**config.mk**
```make
export PLATFORM = asap7
export DESIGN_NAME = led_pwm_dimmer
export DESIGN_NICKNAME = d
export VERILOG_FILES = /design/src/rtl/led_pwm_dimmer.sv
export SDC_FILE = /design/constraint.sdc
export NUM_CORES = 1
export LEC_CHECK = 0
export ABC_AREA = 1
export BUFFER_PORTS_ARGS = -buffer_cell BUFx2_ASAP7_75t_R
export CAP_MARGIN = 20
export CORE_AREA = 0.5 0.5 17.3 17.5
export CORNER = TC
export DETAILED_ROUTE_END_ITERATION = 8
export DIE_AREA = 0 0 17.8 18
export PLACE_DENSITY = 0.7
export SYNTH_ARGS = -nofsm -noshare
export SYNTH_HDL_FRONTEND = slang
export SYNTH_SLANG_ARGS = --single-unit
```
**constraint.sdc**
```tcl
# times in ps, capacitances in fF
create_clock -name clk -period 385 [get_ports clk]
set_input_delay 19.25 -clock clk [delete_from_list [all_inputs] [get_ports clk]]
set_output_delay 19.25 -clock clk [all_outputs]
set_load 3 [all_outputs]
```
**src/rtl/led_pwm_dimmer.sv**
```systemverilog
// Per-channel LED PWM dimmer with glitch-free duty update and linear fade.
// Duty changes land only on the period boundary so no pulse is ever cut short.
module led_pwm_dimmer #(
  parameter int NUM_LEDS     = 4,
  parameter int PWM_BITS     = 8,
  parameter int PRESCALE     = 64,
  parameter int DEFAULT_DUTY = 128
) (
  input  logic                     clk,
  input  logic                     resetn,
  input  logic [NUM_LEDS-1:0]      leds_i,
  input  logic                     wr_en,
  input  logic                     wr_bcast,
  input  logic [(NUM_LEDS>1 ? $clog2(NUM_LEDS) : 1)-1:0] wr_sel,
  input  logic [PWM_BITS-1:0]      wr_duty,
  input  logic                     fade_en,
  output logic [NUM_LEDS-1:0]      leds_o,
  output logic                     busy
);

  localparam int MAX   = 2**PWM_BITS - 1;
  localparam int PS_W  = PRESCALE > 1 ? $clog2(PRESCALE) : 1;
  localparam int SEL_W = NUM_LEDS > 1 ? $clog2(NUM_LEDS) : 1;

  typedef logic [PWM_BITS-1:0] duty_t;

  logic [PS_W-1:0]                  presc;
  duty_t                            pwm_cnt;
  logic [NUM_LEDS-1:0][PWM_BITS-1:0] cur_q;
  logic [NUM_LEDS-1:0][PWM_BITS-1:0] cur_d;
  logic [NUM_LEDS-1:0][PWM_BITS-1:0] tgt_q;
  logic [NUM_LEDS-1:0][PWM_BITS-1:0] tgt_d;
  logic [NUM_LEDS-1:0]              on;
  logic [NUM_LEDS-1:0]              diff;
  logic                             tick;
  logic                             pstart;

  assign tick   = (presc == PS_W'(PRESCALE - 1));
  assign pstart = tick && (pwm_cnt == duty_t'(MAX - 1));

  // Out-of-range wr_sel matches no channel, so the write drops out.
  always_comb begin
    cur_d = cur_q;
    tgt_d = tgt_q;
    on    = '0;
    diff  = '0;
    for (int i = 0; i < NUM_LEDS; i++) begin
      if (wr_en && (wr_bcast || wr_sel == SEL_W'(i)))
        tgt_d[i] = wr_duty;
      if (pstart) begin
        if (!fade_en)
          cur_d[i] = tgt_q[i];
        else if (cur_q[i] < tgt_q[i])
          cur_d[i] = cur_q[i] + 1'b1;
        else if (cur_q[i] > tgt_q[i])
          cur_d[i] = cur_q[i] - 1'b1;
      end
      on[i]   = (pwm_cnt < cur_q[i]);
      diff[i] = (cur_d[i] != tgt_d[i]);
    end
  end

  always_ff @(posedge clk or negedge resetn) begin
    if (!resetn) begin
      presc   <= '0;
      pwm_cnt <= '0;
      cur_q   <= {NUM_LEDS{duty_t'(DEFAULT_DUTY)}};
      tgt_q   <= {NUM_LEDS{duty_t'(DEFAULT_DUTY)}};
      leds_o  <= '0;
      busy    <= 1'b0;
    end else begin
      presc <= tick ? '0 : presc + 1'b1;
      if (tick)
        pwm_cnt <= pstart ? '0 : pwm_cnt + 1'b1;
      cur_q  <= cur_d;
      tgt_q  <= tgt_d;
      leds_o <= leds_i & on;
      busy   <= |diff;
    end
  end

endmodule

```
# Word level (Yosys, flattened, before mapping)
# Cells that the tools add are included.
totals:
  reg_bits: 83
  output_inout_bits: 5
  wordCells: 77
op_classes:
  add_sub_neg: 10
  order_cmp: 12
  eq_ne: 9
  n_mux: 22
  bitwise: 1
  n_reduce_logical: 11
op_table:
  columns: ["cell", "n"]
  rows:
  - ["$mux 8", 21]
  - ["$lt 8x8->1", 8]
  - ["$add 8x1->8 const B", 5]
  - ["$gt 8x8->1", 4]
  - ["$ne 8x8->1", 4]
  - ["$sub 8x1->8 const B", 4]
  - ["$eq 8x8->1 const B", 1]
  - ["$add 6x1->6 const B", 1]
  - ["$eq 6x6->1 const B", 1]
  - ["$mux 6", 1]
  - ["$logic_and 1x1->1", 5]
  - ["$and 4x4->4", 1]
  - ["$eq 2x2->1 const B", 2]
  - ["$logic_or 1x1->1", 4]
  - ["$reduce_or 4->1", 1]
  - ["$eq 2x1->1 const B", 1]
  - ["$logic_not 2->1", 1]

# Depth between registers and ports, before layout
# Gate-level depths: netlist of run 1.
logic_depth:
  ltp_word: 7
  mapped_depth: 19
  mapped_depth_nobuf: 18

# Worst setup path before layout of run 1
# OpenSTA, ideal clock, no wires.
synth_timing:
  path_type: "reg2reg"
  startpoint: "reg pwm_cnt[3]"
  endpoint: "reg busy"
  setup_time_ps: 20.9
  t_arrival_ps: 400.4
  required_ps: 364.1
  slack_ps: -36.3
  stages_incl_launch_ff: 14
  cell_sequence: "DFFASRHQNx1 INVx1 AND3x1 AND4x1 NAND2x1 BUFx3 BUFx2 NAND2x1 OAI21x1 XOR2x2 NOR3x1 NAND2x1 NOR2x1 NAND2x2"
synth_between:
  elab_chain_len: 5
  elab_cells_between_ends: 11
  cone_classes: "eq/ne: 5; mux: 4; reduce/logical: 2"
synth_rtl:
  columns: ["item", "line_no", "source"]
  rows:
  - ["start: declaration", "28", "duty_t pwm_cnt;"]
  - ["start signal: assignment", "74", "pwm_cnt <= pstart ? '0 : pwm_cnt + 1'b1;"]
  - ["$eq 8x8->1 *", "39", "assign pstart = tick && (pwm_cnt == duty_t'(MAX - 1));"]
  - ["$logic_and 1x1->1 *", "39", null]
  - ["$mux 8", "50", "if (pstart) begin"]
  - ["$ne 8x8->1", "59", "diff[i] = (cur_d[i] != tgt_d[i]);"]
  - ["$reduce_or 4->1 *", "78", "busy <= |diff;"]
  - ["end signal: assignment", "78", null]
  - ["end: declaration", "18", "output logic busy"]
# Mark *: on every way between the ends. The rest lies on a longest branch, timed or not.
# A chain may end at the register's enable or synchronous reset.

# Worst setup path after layout of run 1
layout_timing:
  startpoint: "reg cur_q[23] (netlist name)"
  endpoint: "reg busy"
layout_between:
  elab_chain_len: 7
  elab_cells_between_ends: 10
  cone_classes: "add/sub: 2; order compare: 2; eq/ne: 1; mux: 4; reduce/logical: 1"
layout_rtl:
  columns: ["item", "line_no", "source"]
  rows:
  - ["start: declaration", "29", "logic [NUM_LEDS-1:0][PWM_BITS-1:0] cur_q;"]
  - ["start signal: assignment", "67", "cur_q <= {NUM_LEDS{duty_t'(DEFAULT_DUTY)}};"]
  - ["start signal: assignment", "75", "cur_q <= cur_d;"]
  - ["$sub 8x1->8 or $gt 8x8->1 (tied branches)", "56, 55", null]
  - ["$mux 8", "55", "else if (cur_q[i] > tgt_q[i])"]
  - ["$mux 8", "53", "else if (cur_q[i] < tgt_q[i])"]
  - ["$mux 8", "51", "if (!fade_en)"]
  - ["$mux 8 *", "50", null]
  - ["$ne 8x8->1 *", "59", null]
  - ["$reduce_or 4->1 *", "78", null]
# Marked as above.

==> metrics.txt, run 1 <==
DRC violation count after routing 0; sum of routed wire length over all layers 3.01 mm; register area share after synthesis 0.227; synthesized netlist cell count 1198; global-route usage over all layers 0.115; half-perimeter wire length of the detailed placement result 2.33 mm; violations in the final reports setup timing; total number of vias 10800; data required time at the worst endpoint 434 ps; endpoint arrival time on the critical path 456 ps; Fmax achieved 2.45 GHz; largest vdd supply drop 0.00207 V; synthesis warning total 1; number of H-tree levels 3; dominant cell type by area after synthesis DFFASRHQNx1_ASAP7_75t_R; ys flop type DFFASRHQNx1_ASAP7_75t_R; number of buffers created by CTS 9; worst-case setup margin in the final layout -22.4 ps; boundary pin count 24; count of final setup violators 1; slew at the pin closest to its max-slew limit 170 ps; number of placed instances, taps included 1611; Horiz. Die Dim 17.8 um; DRC marker count from the first detailed-route iteration 88; top-count cell post-synth INVx1_ASAP7_75t_R; placer's final routability congestion estimate 0.586; fin crit period 407 ps; Sink Count 83; post-detailed-route count of antenna-violating nets 0; Worst Path Class, Setup flop to flop; number of synthesized register bits 83; CP Launch Type flop; Mapped Avg Cell Area 0.116 um2; Max Buffers Root-to-Sink 2; unrepaired setup endpoints after global routing yes; global-route wire length before repair 4.76 mm; Worst setup EP type flop; gr ovfl total 0; number of global-route vias before repair 10000; share of layout cells above drive strength 1 0.335; asr flop ratio synth 1.00; effective utilization at floorplan 0.495; power density relative to cell area 4140 mW/mm2; layout-stage area growth over the synthesis result 22.5%; setup TNS -22.4 ps; overall die area 320 um2; standard-cell rows 62; clock-pin slew reported for the worst setup and hold paths after clock tree synthesis 26 ps; Post-layout nets 1547; share of the cycle needed by the critical path after routing 1.06; post-DR wirelength/cell 1.82 um; Core Area 280 um2; total standard cell area after synthesis 139 um2; Diodes inserted 0; reported leakage power 0.164 uW; height of the die 18 um; Post-Layout Cell Count 1657; mean number of vias per cell 6.54; worst relative slew slack 0.468; worst min path class input pin to flop; number of distinct library cells after synthesis 40; insertion delay to the later sink of the worst-skew pair 68 ps; largest fanout of any net on the critical path 9; pin count of the biggest net entering global routing 35; result of the run complete, but fails checks; number of iterations in the first detailed-routing pass 4; Final Hold Fails 0; skew final 5.68 ps; max-cap check violation count 0; port buffer count 23; PnR Total Power 703 uW; top post-synthesis cells by area DFFASRHQNx1_ASAP7_75t_R 23%, OAI21x1_ASAP7_75t_R 11%, NAND2x1_ASAP7_75t_R 11%, AOI21x1_ASAP7_75t_R 8.6%, NOR2x1_ASAP7_75t_R 7.8%; max-slew violation count 0; area share of the largest cell type after synthesis 0.227; CTS root buf BUFx4_ASAP7_75t_R; CTS tree built; Commonest cells post-synth 190 x INVx1_ASAP7_75t_R, 170 x NAND2x1_ASAP7_75t_R, 131 x OAI21x1_ASAP7_75t_R
layer usage:
metal	wire, um	vias up	global-route usage	share of wire
M7	0	-	0	0
M1	-	4354	-	-
M4	266	35	0.0137	0.088
M6	0	0	0	0
M2	1150	5929	0.280	0.38
M3	1560	524	0.248	0.52
M5	33	0	0.0163	0.011
state kept, by name (all words and copies together), names as in the netlist:
name     flops
leds_o       4
presc        6
busy         1
pwm_cnt      8
tgt_q       32
cur_q       32
power by group:
| group | leakage (uW) | total [uW] | internal [uW] | switching (uW) |
|---|---|---|---|---|
| registers | 0.0151 | 228 | 214 | 14.0 |
| logic | 0.147 | 309 | 138 | 171 |
| clock network | 0.00208 | 166 | 72.2 | 93.9 |
what timing repair did:
| action | 4_1_cts | 5_1_grt |
|---|---|---|
| pin swaps | 9 | 3 |
| gates cloned | 0 | 4 |
| endpoints found under the hold margin | 47 | 1 |
| setup buffers | 7 | 7 |
| hold buffers | 11 | 1 |
| endpoints found under the setup margin | 1 | 1 |
| resized for setup | 2 | 12 |
cell usage in the layout, fill, tap and decap left out, types with 6 or more instances in the layout:
| master | instances |
|---|---|
| OR3x1_ASAP7_75t_R | 8 |
| AO21x1_ASAP7_75t_R | 51 |
| BUFx6f_ASAP7_75t_R | 30 |
| NAND2x2_ASAP7_75t_R | 11 |
| XOR2x2_ASAP7_75t_R | 53 |
| AOI21x1_ASAP7_75t_R | 102 |
| NOR2x2_ASAP7_75t_R | 11 |
| AND3x1_ASAP7_75t_R | 17 |
| NOR3x1_ASAP7_75t_R | 12 |
| TIEHIx1_ASAP7_75t_R | 83 |
| OA21x2_ASAP7_75t_R | 44 |
| INVx2_ASAP7_75t_R | 15 |
| INVx3_ASAP7_75t_R | 9 |
| AOI22x1_ASAP7_75t_R | 6 |
| BUFx4_ASAP7_75t_R | 9 |
| NOR2x1_ASAP7_75t_R | 122 |
| XNOR2x2_ASAP7_75t_R | 18 |
| AND2x2_ASAP7_75t_R | 35 |
| NAND3x1_ASAP7_75t_R | 20 |
| BUFx2_ASAP7_75t_R | 36 |
| BUFx3_ASAP7_75t_R | 225 |
| AO22x1_ASAP7_75t_R | 11 |
| OAI21x1_ASAP7_75t_R | 131 |
| DFFASRHQNx1_ASAP7_75t_R | 83 |
| INVx1_ASAP7_75t_R | 188 |
| NAND2x1_ASAP7_75t_R | 169 |
through the flow:
step           worst slack [ps]  hold WS, ps  utilization  instance area (um2)
2_1_floorplan             -24.9        -7.42            -                  142
3_3_place_gp              -17.3         42.4        0.589                  165
3_5_place_dp              -19.5         42.4        0.589                  165
4_1_cts                   -19.5        0.212        0.600                  168
5_1_grt                   -40.0         2.14        0.606                  170
6_report                  -22.4         2.71        0.606                  170
kinds of logic after synthesis:
kind of cell | count (synthesis) | synth area share
and+or+nand+nor | 409 | 0.284
AOI/OAI and AO/OA | 357 | 0.290
xor gates and xnor gates | 75 | 0.0872
other | 1 | 0.000316
adders and majority gates | 3 | 0.00284
buffers and inverters | 270 | 0.109
DFF | 83 | 0.227
cell type report:
class | count | area (um2)
inverter | 213 | 9.90
sequential | 83 | 31.5
multi-input combinational | 844 | 92.1
tap | 124 | 3.62
clock inverter | 3 | 0.233
timing repair buffer | 294 | 27.4
fill | 1583 | 110
clock buffer | 13 | 1.47
tie | 83 | 3.63
final timing paths:
| kind | from | to | slack, ps | cells after the start |
|---|---|---|---|---|
| max | cur_q[23] | busy | -22 | 17 |
| min in group asynchronous | resetn | cur_q[20] | 13 | 4 |
| max in group asynchronous | resetn | tgt_q[5] | 282 | 5 |
| min reg2reg | presc[0] | presc[0] | 69 | 1 |
| min | leds_i[0] | leds_o[0] | 3 | 5 |
| max reg2reg | cur_q[23] | busy | -22 | 17 |
critical path, cell delays in order (launching register included):
cell and delay, ps:
DFFASRHQNx1_ASAP7_75t_R 75, XNOR2x2_ASAP7_75t_R 40, NAND2x2_ASAP7_75t_R 13, BUFx3_ASAP7_75t_R 20, OAI21x1_ASAP7_75t_R 13, AOI21x1_ASAP7_75t_R 17
BUFx6f_ASAP7_75t_R 27, NAND2x1_ASAP7_75t_R 18, OAI21x1_ASAP7_75t_R 18, NOR2x1_ASAP7_75t_R 18, INVx1_ASAP7_75t_R 13, AOI21x1_ASAP7_75t_R 13
OAI21x1_ASAP7_75t_R 12, NAND2x1_ASAP7_75t_R 17, NOR3x1_ASAP7_75t_R 18, NAND2x1_ASAP7_75t_R 15, NOR2x1_ASAP7_75t_R 23, NAND2x2_ASAP7_75t_R 14
No activity file was read; power rests on OpenSTA's default activity.
==> inputs of run 2 (changes only) <==
Settings changed: CORE_AREA 0.5 0.5 17.3 17.5 to 0.5 0.5 20.6 20.8, DIE_AREA 0 0 17.8 18 to 0 0 21.1 21.3, PLACE_DENSITY 0.7 to unset, SLEW_MARGIN set to 10.
==> run 2 against run 1 <==
  * The flow still finishes with violations (setup timing)
  * Sequential power about the same
  * Utilization down 18 points
  * Die area up 40%
  * Register-to-register slack better by 4 ps
  * Final cell count up 4.3%
  * Flip-flop and latch count unchanged
  * Via count up 1.4%
  * Critical endpoint unchanged
  * Largest power group unchanged
==> metrics.txt, run 2 (same netlist as run 1, synthesis figures left out) <==
result of the run complete, but fails checks; violations in the final reports setup timing; reported leakage power 0.172 uW (+4.9%); most common cell after layout, fill and taps aside BUFx3_ASAP7_75t_R; Sink Count 83 (unchanged); cell depth of the worst setup path 17 (unchanged); height of the die 21.3 um (+18%); largest registers in the final layout cur_q (32), tgt_q (32), pwm_cnt (8); sequential group share of total power 0.319 (-0.005); Horiz. Die Dim 21.1 um (+19%); half-perimeter wire length of the detailed placement result 2.55 mm (+9.6%); CP Launch Type flop; slew at the pin closest to its max-slew limit 164 ps (-6.33 ps); count of final setup violators 1 (unchanged); layout-stage area growth over the synthesis result 25.9%; Worst Path Class, Setup flop to flop; post-DR wirelength/cell 1.90 um (+4.7%); Gate power share 0.444 (+0.004); placer's final routability congestion estimate 0.566 (-3.4%); global-route usage over all layers 0.0895 (-0.0260); worst min path class input pin to asynchronous set/reset pin; Post-Layout Cell Count 1729 (+4.3%); number of placed instances, taps included 1672 (+3.8%); max-slew violation count 0 (unchanged); number of H-tree levels 3 (unchanged); max-cap check violation count 0 (unchanged); smallest hold slack 7.12 ps (+4.42 ps); Max Buffers Root-to-Sink 2 (unchanged); Reg2Reg Setup Slack -18 ps (+4 ps); dpl ws -18.4 ps (+1.11 ps); number of global-route vias before repair 10200 (+2.2%); largest fanout of any net on the critical path 12 (+3); insertion delay to the later sink of the worst-skew pair 70 ps (+2 ps); DRC marker count from the first detailed-route iteration 108 (+23%); total number of vias 11000 (+1.4%); final core utilization 0.430 (-0.176); Slowest cell on crit path DFFASRHQNx1_ASAP7_75t_R; Reg-to-Reg Start presc[1]; skew final 5.09 ps (-0.582 ps); slowest stage delay, CP 69 ps (-6 ps); commonest non-fill, non-tap cells in the layout 268 x BUFx3_ASAP7_75t_R, 186 x INVx1_ASAP7_75t_R, 168 x NAND2x1_ASAP7_75t_R; unrepaired setup endpoints after global routing yes; post-detailed-route count of antenna-violating nets 0 (unchanged); NetSw 296 uW (+5.9%); boundary pin count 24 (unchanged); worst-case setup margin in the final layout -18.2 ps (+4.22 ps); Fmax achieved 2.48 GHz (+1.0%); fraction of power spent switching nets 0.414 (+0.0167); worst path cell trace NOR2x1 > NAND2x1 > OR3x1 > NOR2x1 > NAND2x2 > BUFx6f > BUFx12f > AO21x1 > INVx1 > OAI21x1 > NAND3x1 > NAND2x1 > OAI21x1 > NOR2x1 > NAND2x1 > NOR2x1 > NAND2x2; sum of routed wire length over all layers 3.29 mm (+9.3%); DRC violation count after routing 0 (unchanged); port buffer count 23 (unchanged); portion of total power attributed to the clock network 0.237 (about the same); number of iterations in the first detailed-routing pass 3 (-1); cell mode on critical path NOR2x1_ASAP7_75t_R; overall die area 449 um2 (+40%); Core Area 406 um2 (+45%); clock-pin slew reported for the worst setup and hold paths after clock tree synthesis 30 ps (+4 ps); CP top delay family simple AND/OR/NAND/NOR gates; power density relative to cell area 4090 mW/mm2 (-1.1%); effective utilization at floorplan 0.342 (-0.153); mean number of vias per cell 6.36 (-2.9%); Cell Int Power 419 uW (-1.2%); worst path bufs/invs 3 (unchanged); share of the cycle needed by the critical path after routing 1.05 (-0.0110); largest vdd supply drop 0.00161 V (-22%); number of filler instances in the final layout 2130 (+35%); pin count of the biggest net entering global routing 35 (unchanged); gr ovfl total 0 (unchanged); Reg-to-Reg End busy; standard-cell rows 75 (+21%); data required time at the worst endpoint 439 ps (+5 ps); setup TNS -18.2 ps (+4.22 ps); number of cells on the worst reg-to-reg path 17 (unchanged); worst relative slew slack 0.488 (+0.0198); Diodes inserted 0 (unchanged); global-route wire length before repair 5.15 mm (+8.2%); fin crit period 403 ps (-4.22 ps); CTS root buf BUFx4_ASAP7_75t_R; Post-layout nets 1593 (+3.0%); number of buffers created by CTS 9 (unchanged); endpoint arrival time on the critical path 457 ps (about the same); Worst setup EP type flop; Final Hold Fails 0 (unchanged); share of layout cells above drive strength 1 0.357 (+0.0226); CTS tree built
## run 2: cell count changes in the layout (fill, tap and decap cells not counted), moves of 2 or more
cell               before  now
BUFx3_ASAP7_75t_R     225  268
BUFx2_ASAP7_75t_R      36   38
INVx2_ASAP7_75t_R      15   17
INVx5_ASAP7_75t_R       0    2
INVx1_ASAP7_75t_R     188  186
## run 2: worst register-to-register path, stage by stage, from the launching register on
cell and delay (ps):
DFFASRHQNx1_ASAP7_75t_R 69, NOR2x1_ASAP7_75t_R 20, NAND2x1_ASAP7_75t_R 15, OR3x1_ASAP7_75t_R 36
NOR2x1_ASAP7_75t_R 21, NAND2x2_ASAP7_75t_R 18, BUFx6f_ASAP7_75t_R 24, BUFx12f_ASAP7_75t_R 21
AO21x1_ASAP7_75t_R 32, INVx1_ASAP7_75t_R 13, OAI21x1_ASAP7_75t_R 16, NAND3x1_ASAP7_75t_R 17
NAND2x1_ASAP7_75t_R 13, OAI21x1_ASAP7_75t_R 11, NOR2x1_ASAP7_75t_R 17, NAND2x1_ASAP7_75t_R 15
NOR2x1_ASAP7_75t_R 16, NAND2x2_ASAP7_75t_R 14
## run 2: metrics by stage
step                      power (uW)  instance area, um2
final                            715                 174
after global routing             742                 174
after CTS                        718                 174
after detailed placement         545                 169
after global placement           543                 169
after floorplan                  462                 142
## run 2: cell type report
type | instances | area, um2 | share of cell area
well taps | 150 | 4.37 | 0.0251
clock buffers | 11 | 1.20 | 0.00685
flip-flops and latches | 83 | 31.5 | 0.180
inverters | 213 | 9.91 | 0.0568
multi-input cells | 844 | 92.2 | 0.528
repair buffers | 340 | 31.3 | 0.179
clock inverters | 5 | 0.437 | 0.00251
tie cells | 83 | 3.63 | 0.0208
## run 2: worst max path at each step
stage,endpoint,startpoint,slack [ps]
final,busy,presc[1],-18
after floorplan,busy,cur_q[22],-25
after global placement,busy,pwm_cnt[3],-16
after detailed placement,busy,pwm_cnt[3],-18
after global routing,busy,presc[1],-31
after CTS,busy,presc[1],-13
## run 2: timing repair
item                                   in CTS  in global routing
hold buffers                               14                  1
endpoints found under the hold margin      46                  1
gates resized for setup                    10                  2
pin swaps                                  12                  8
setup buffers                              17                  7
cloned                                      1                  1
setup endpoints to repair                   1                  1
## run 2: metal layers
layer	global-route usage	share of wire	up-vias	wire [um]
M6	0.00321	0.0036	0	12
M5	0.0137	0.0094	2	31
M3	0.195	0.52	393	1710
M1	-	-	4447	-
M2	0.208	0.40	6120	1330
M4	0.0130	0.063	28	208
M7	0	0	-	0
## run 2: power groups by stage
stage	Combinational, uW	Clock, uW	Sequential (uW)
after global placement	308	0	235
after floorplan	227	0	236
after global routing	333	180	230
after detailed placement	309	0	236
final	317	169	228
after CTS	317	172	229
==> inputs of run 3 (changes only) <==
Settings changed: CTS_BUF_LIST set to BUFx16f_ASAP7_75t_R, CTS_CLUSTER_DIAMETER set to 30.
Clock period 385 ps to 500 ps, I/O delays scaled along.
==> run 3 against run 2 <==
  * The run now ends clean
  * Clock skew decreased by 0.70 ps
  * Combinational power decreased by 39%
  * Critical path depth decreased by 2
  * Utilization decreased by 5.8 points
  * Maximum frequency decreased by 13%
  * Sequential share of layout area increased by 2.8 points
  * Highest routed layer is now M5
  * Non-clock buffer count decreased by 264
  * First-iteration DRC count increased by 42%
  * Wire length decreased by 7.6%
==> metrics.txt, run 3 (same netlist as run 1, synthesis figures left out) <==
slew at the pin closest to its max-slew limit 178 ps (+13.9 ps); amount of wire on M4 after detailed routing 184 um (-12%); number of global-route vias before repair 9085 (-11%); DRC marker count from the first detailed-route iteration 153 (+42%); unrepaired setup endpoints after global routing no; number of buffers created by CTS 9 (unchanged); post-detailed-route count of antenna-violating nets 0 (unchanged); clock-pin slew reported for the worst setup and hold paths after clock tree synthesis 12 ps (-18 ps); CP Launch Type flop; effective utilization at floorplan 0.342 (unchanged); CTS root buf BUFx16f_ASAP7_75t_R; reported leakage power 0.124 uW (-28%); number of filler instances in the final layout 2064 (-3.1%); Worst Path Class, Setup flop to flop; skew final 4.39 ps (-0.701 ps); Reg-to-Reg Start cur_q[19]; worst path cell trace INVx2 > NOR2x1 > OAI21x1 > AOI21x1 > OAI21x1 > NOR2x1 > INVx1 > OAI21x1 > OAI21x1 > AOI21x1 > OAI21x1 > NOR3x1 > NAND2x1 > NOR2x1 > NAND2x2; global-route usage over all layers 0.0835 (-0.00602); max-slew violation count 0 (unchanged); commonest non-fill, non-tap cells in the layout 191 x INVx1_ASAP7_75t_R, 170 x NAND2x1_ASAP7_75t_R, 131 x OAI21x1_ASAP7_75t_R; worst min path class input pin to flop; half-perimeter wire length of the detailed placement result 2.32 mm (-9.0%); power density relative to cell area 3910 mW/mm2 (-4.6%); overall die area 449 um2 (unchanged); max-cap check violation count 0 (unchanged); most common cell after layout, fill and taps aside INVx1_ASAP7_75t_R; Diodes inserted 0 (unchanged); Core Area 406 um2 (unchanged); number of cells on the worst reg-to-reg path 15 (-2); Reg-to-Reg End busy; standard-cell rows 75 (unchanged); DRC violation count after routing 0 (unchanged); mean number of vias per cell 6.83 (+7.5%); port buffer count 23 (unchanged); Reg2Reg Setup Slack 36 ps (+54 ps); pin count of the biggest net entering global routing 48 (+37%); count of final setup violators 0 (-1); global-route wire length before repair 4.76 mm (-7.6%); CTS tree built; cell mode on critical path OAI21x1_ASAP7_75t_R; boundary pin count 24 (unchanged); highest metal layer with signal wires M5; setup TNS 0 ps (+18.2 ps); insertion delay to the later sink of the worst-skew pair 51 ps (-19 ps); largest fanout of any net on the critical path 9 (-3); layout-stage area growth over the synthesis result 8.95%; destination of the critical timing path busy; number of H-tree levels 3 (unchanged); total number of vias 10000 (-9.0%); Post-layout nets 1329 (-17%); Fmax achieved 2.15 GHz (-13%); sum of routed wire length over all layers 3.04 mm (-7.6%); placer's final routability congestion estimate 0.557 (-1.6%); Horiz. Die Dim 21.1 um (unchanged); gr ovfl total 0 (unchanged); post-DR wirelength/cell 2.07 um (+9.1%); CTS Hold Bufs 2 (-12); Post-Layout Cell Count 1464 (-15%); slowest stage delay, CP 98 ps (+29 ps); fin crit period 464 ps (+60.9 ps); start point of the critical path cur_q[19]; data required time at the worst endpoint 531 ps (+92 ps); worst hold path cell count 3; Setup Buffers After CTS 0 (-17); number of iterations in the first detailed-routing pass 3 (unchanged); number of placed instances, taps included 1447 (-13%); M3 wirelength from detailed routing 1.54 mm (-9.7%); Final Hold Fails 0 (unchanged); Worst setup EP type flop; Sink Count 83 (unchanged); largest vdd supply drop 0.00230 V (+43%); endpoint arrival time on the critical path 495 ps (+38 ps); share of layout cells above drive strength 1 0.220 (-0.137); Max Buffers Root-to-Sink 2 (unchanged); share of the cycle needed by the critical path after routing 0.928 (-0.119); Slowest cell on crit path DFFASRHQNx1_ASAP7_75t_R; PostCTS Resize Cnt 0 (-10); largest registers in the final layout cur_q (32), tgt_q (32), pwm_cnt (8); height of the die 21.3 um (unchanged); worst relative slew slack 0.444 (-0.0434); result of the run completed; M2 layer wirelength in the final routing 1.27 mm (-4.3%)
run 3: worst max-delay path, delay by kind of cell, from the launching register on:
kind            cells  cell delay (ps)
compound gates      7              155
buf+inv             2               60
simple gates        6              126
flops               1               98
run 3: layout make-up:
class | count | area [um2] | area share
clock buffers | 9 | 2.89 | 0.0191
clock inverters | 6 | 0.321 | 0.00212
inverters | 213 | 9.86 | 0.0653
multi-input cells | 844 | 92.0 | 0.609
flip-flops and latches | 83 | 31.5 | 0.208
well taps | 150 | 4.37 | 0.0290
tie cells | 83 | 3.63 | 0.0240
repair buffers | 76 | 6.53 | 0.0433
run 3: power by group:
part | switching, uW | internal [uW]
sequential | 17.3 | 167
combinational | 118 | 75.3
clock | 86.8 | 126
total | 222 | 368
run 3: metrics by stage:
step	util	setup WS [ps]	instance area (um2)	hold slack [ps]	total power (uW)
4_1_cts	0.372	39.3	151	3.24	594
6_report	0.372	35.9	151	7.60	590
5_1_grt	0.372	18.5	151	4.21	612
2_1_floorplan	-	78.7	142	-1.67	356
3_5_place_dp	0.364	40.2	148	48.2	380
3_3_place_gp	0.364	41.1	148	49.1	379
run 3: worst min-delay path by stage:
stage | startpoint | end | slack, ps
finish | leds_i[3] | leds_o[3] | 8
global route | leds_i[3] | leds_o[3] | 4
floorplan | resetn | cur_q[15] | -2
detailed placement | leds_i[0] | leds_o[0] | 48
CTS | leds_i[3] | leds_o[3] | 3
global placement | leds_i[0] | leds_o[0] | 49
run 3: metal layers:
metal | GRT usage | vias up
M1 | - | 3917
M7 | 0 | -
M6 | 0 | 0
M3 | 0.173 | 359
M4 | 0.0155 | 32
M5 | 0.0124 | 0
M2 | 0.203 | 5697
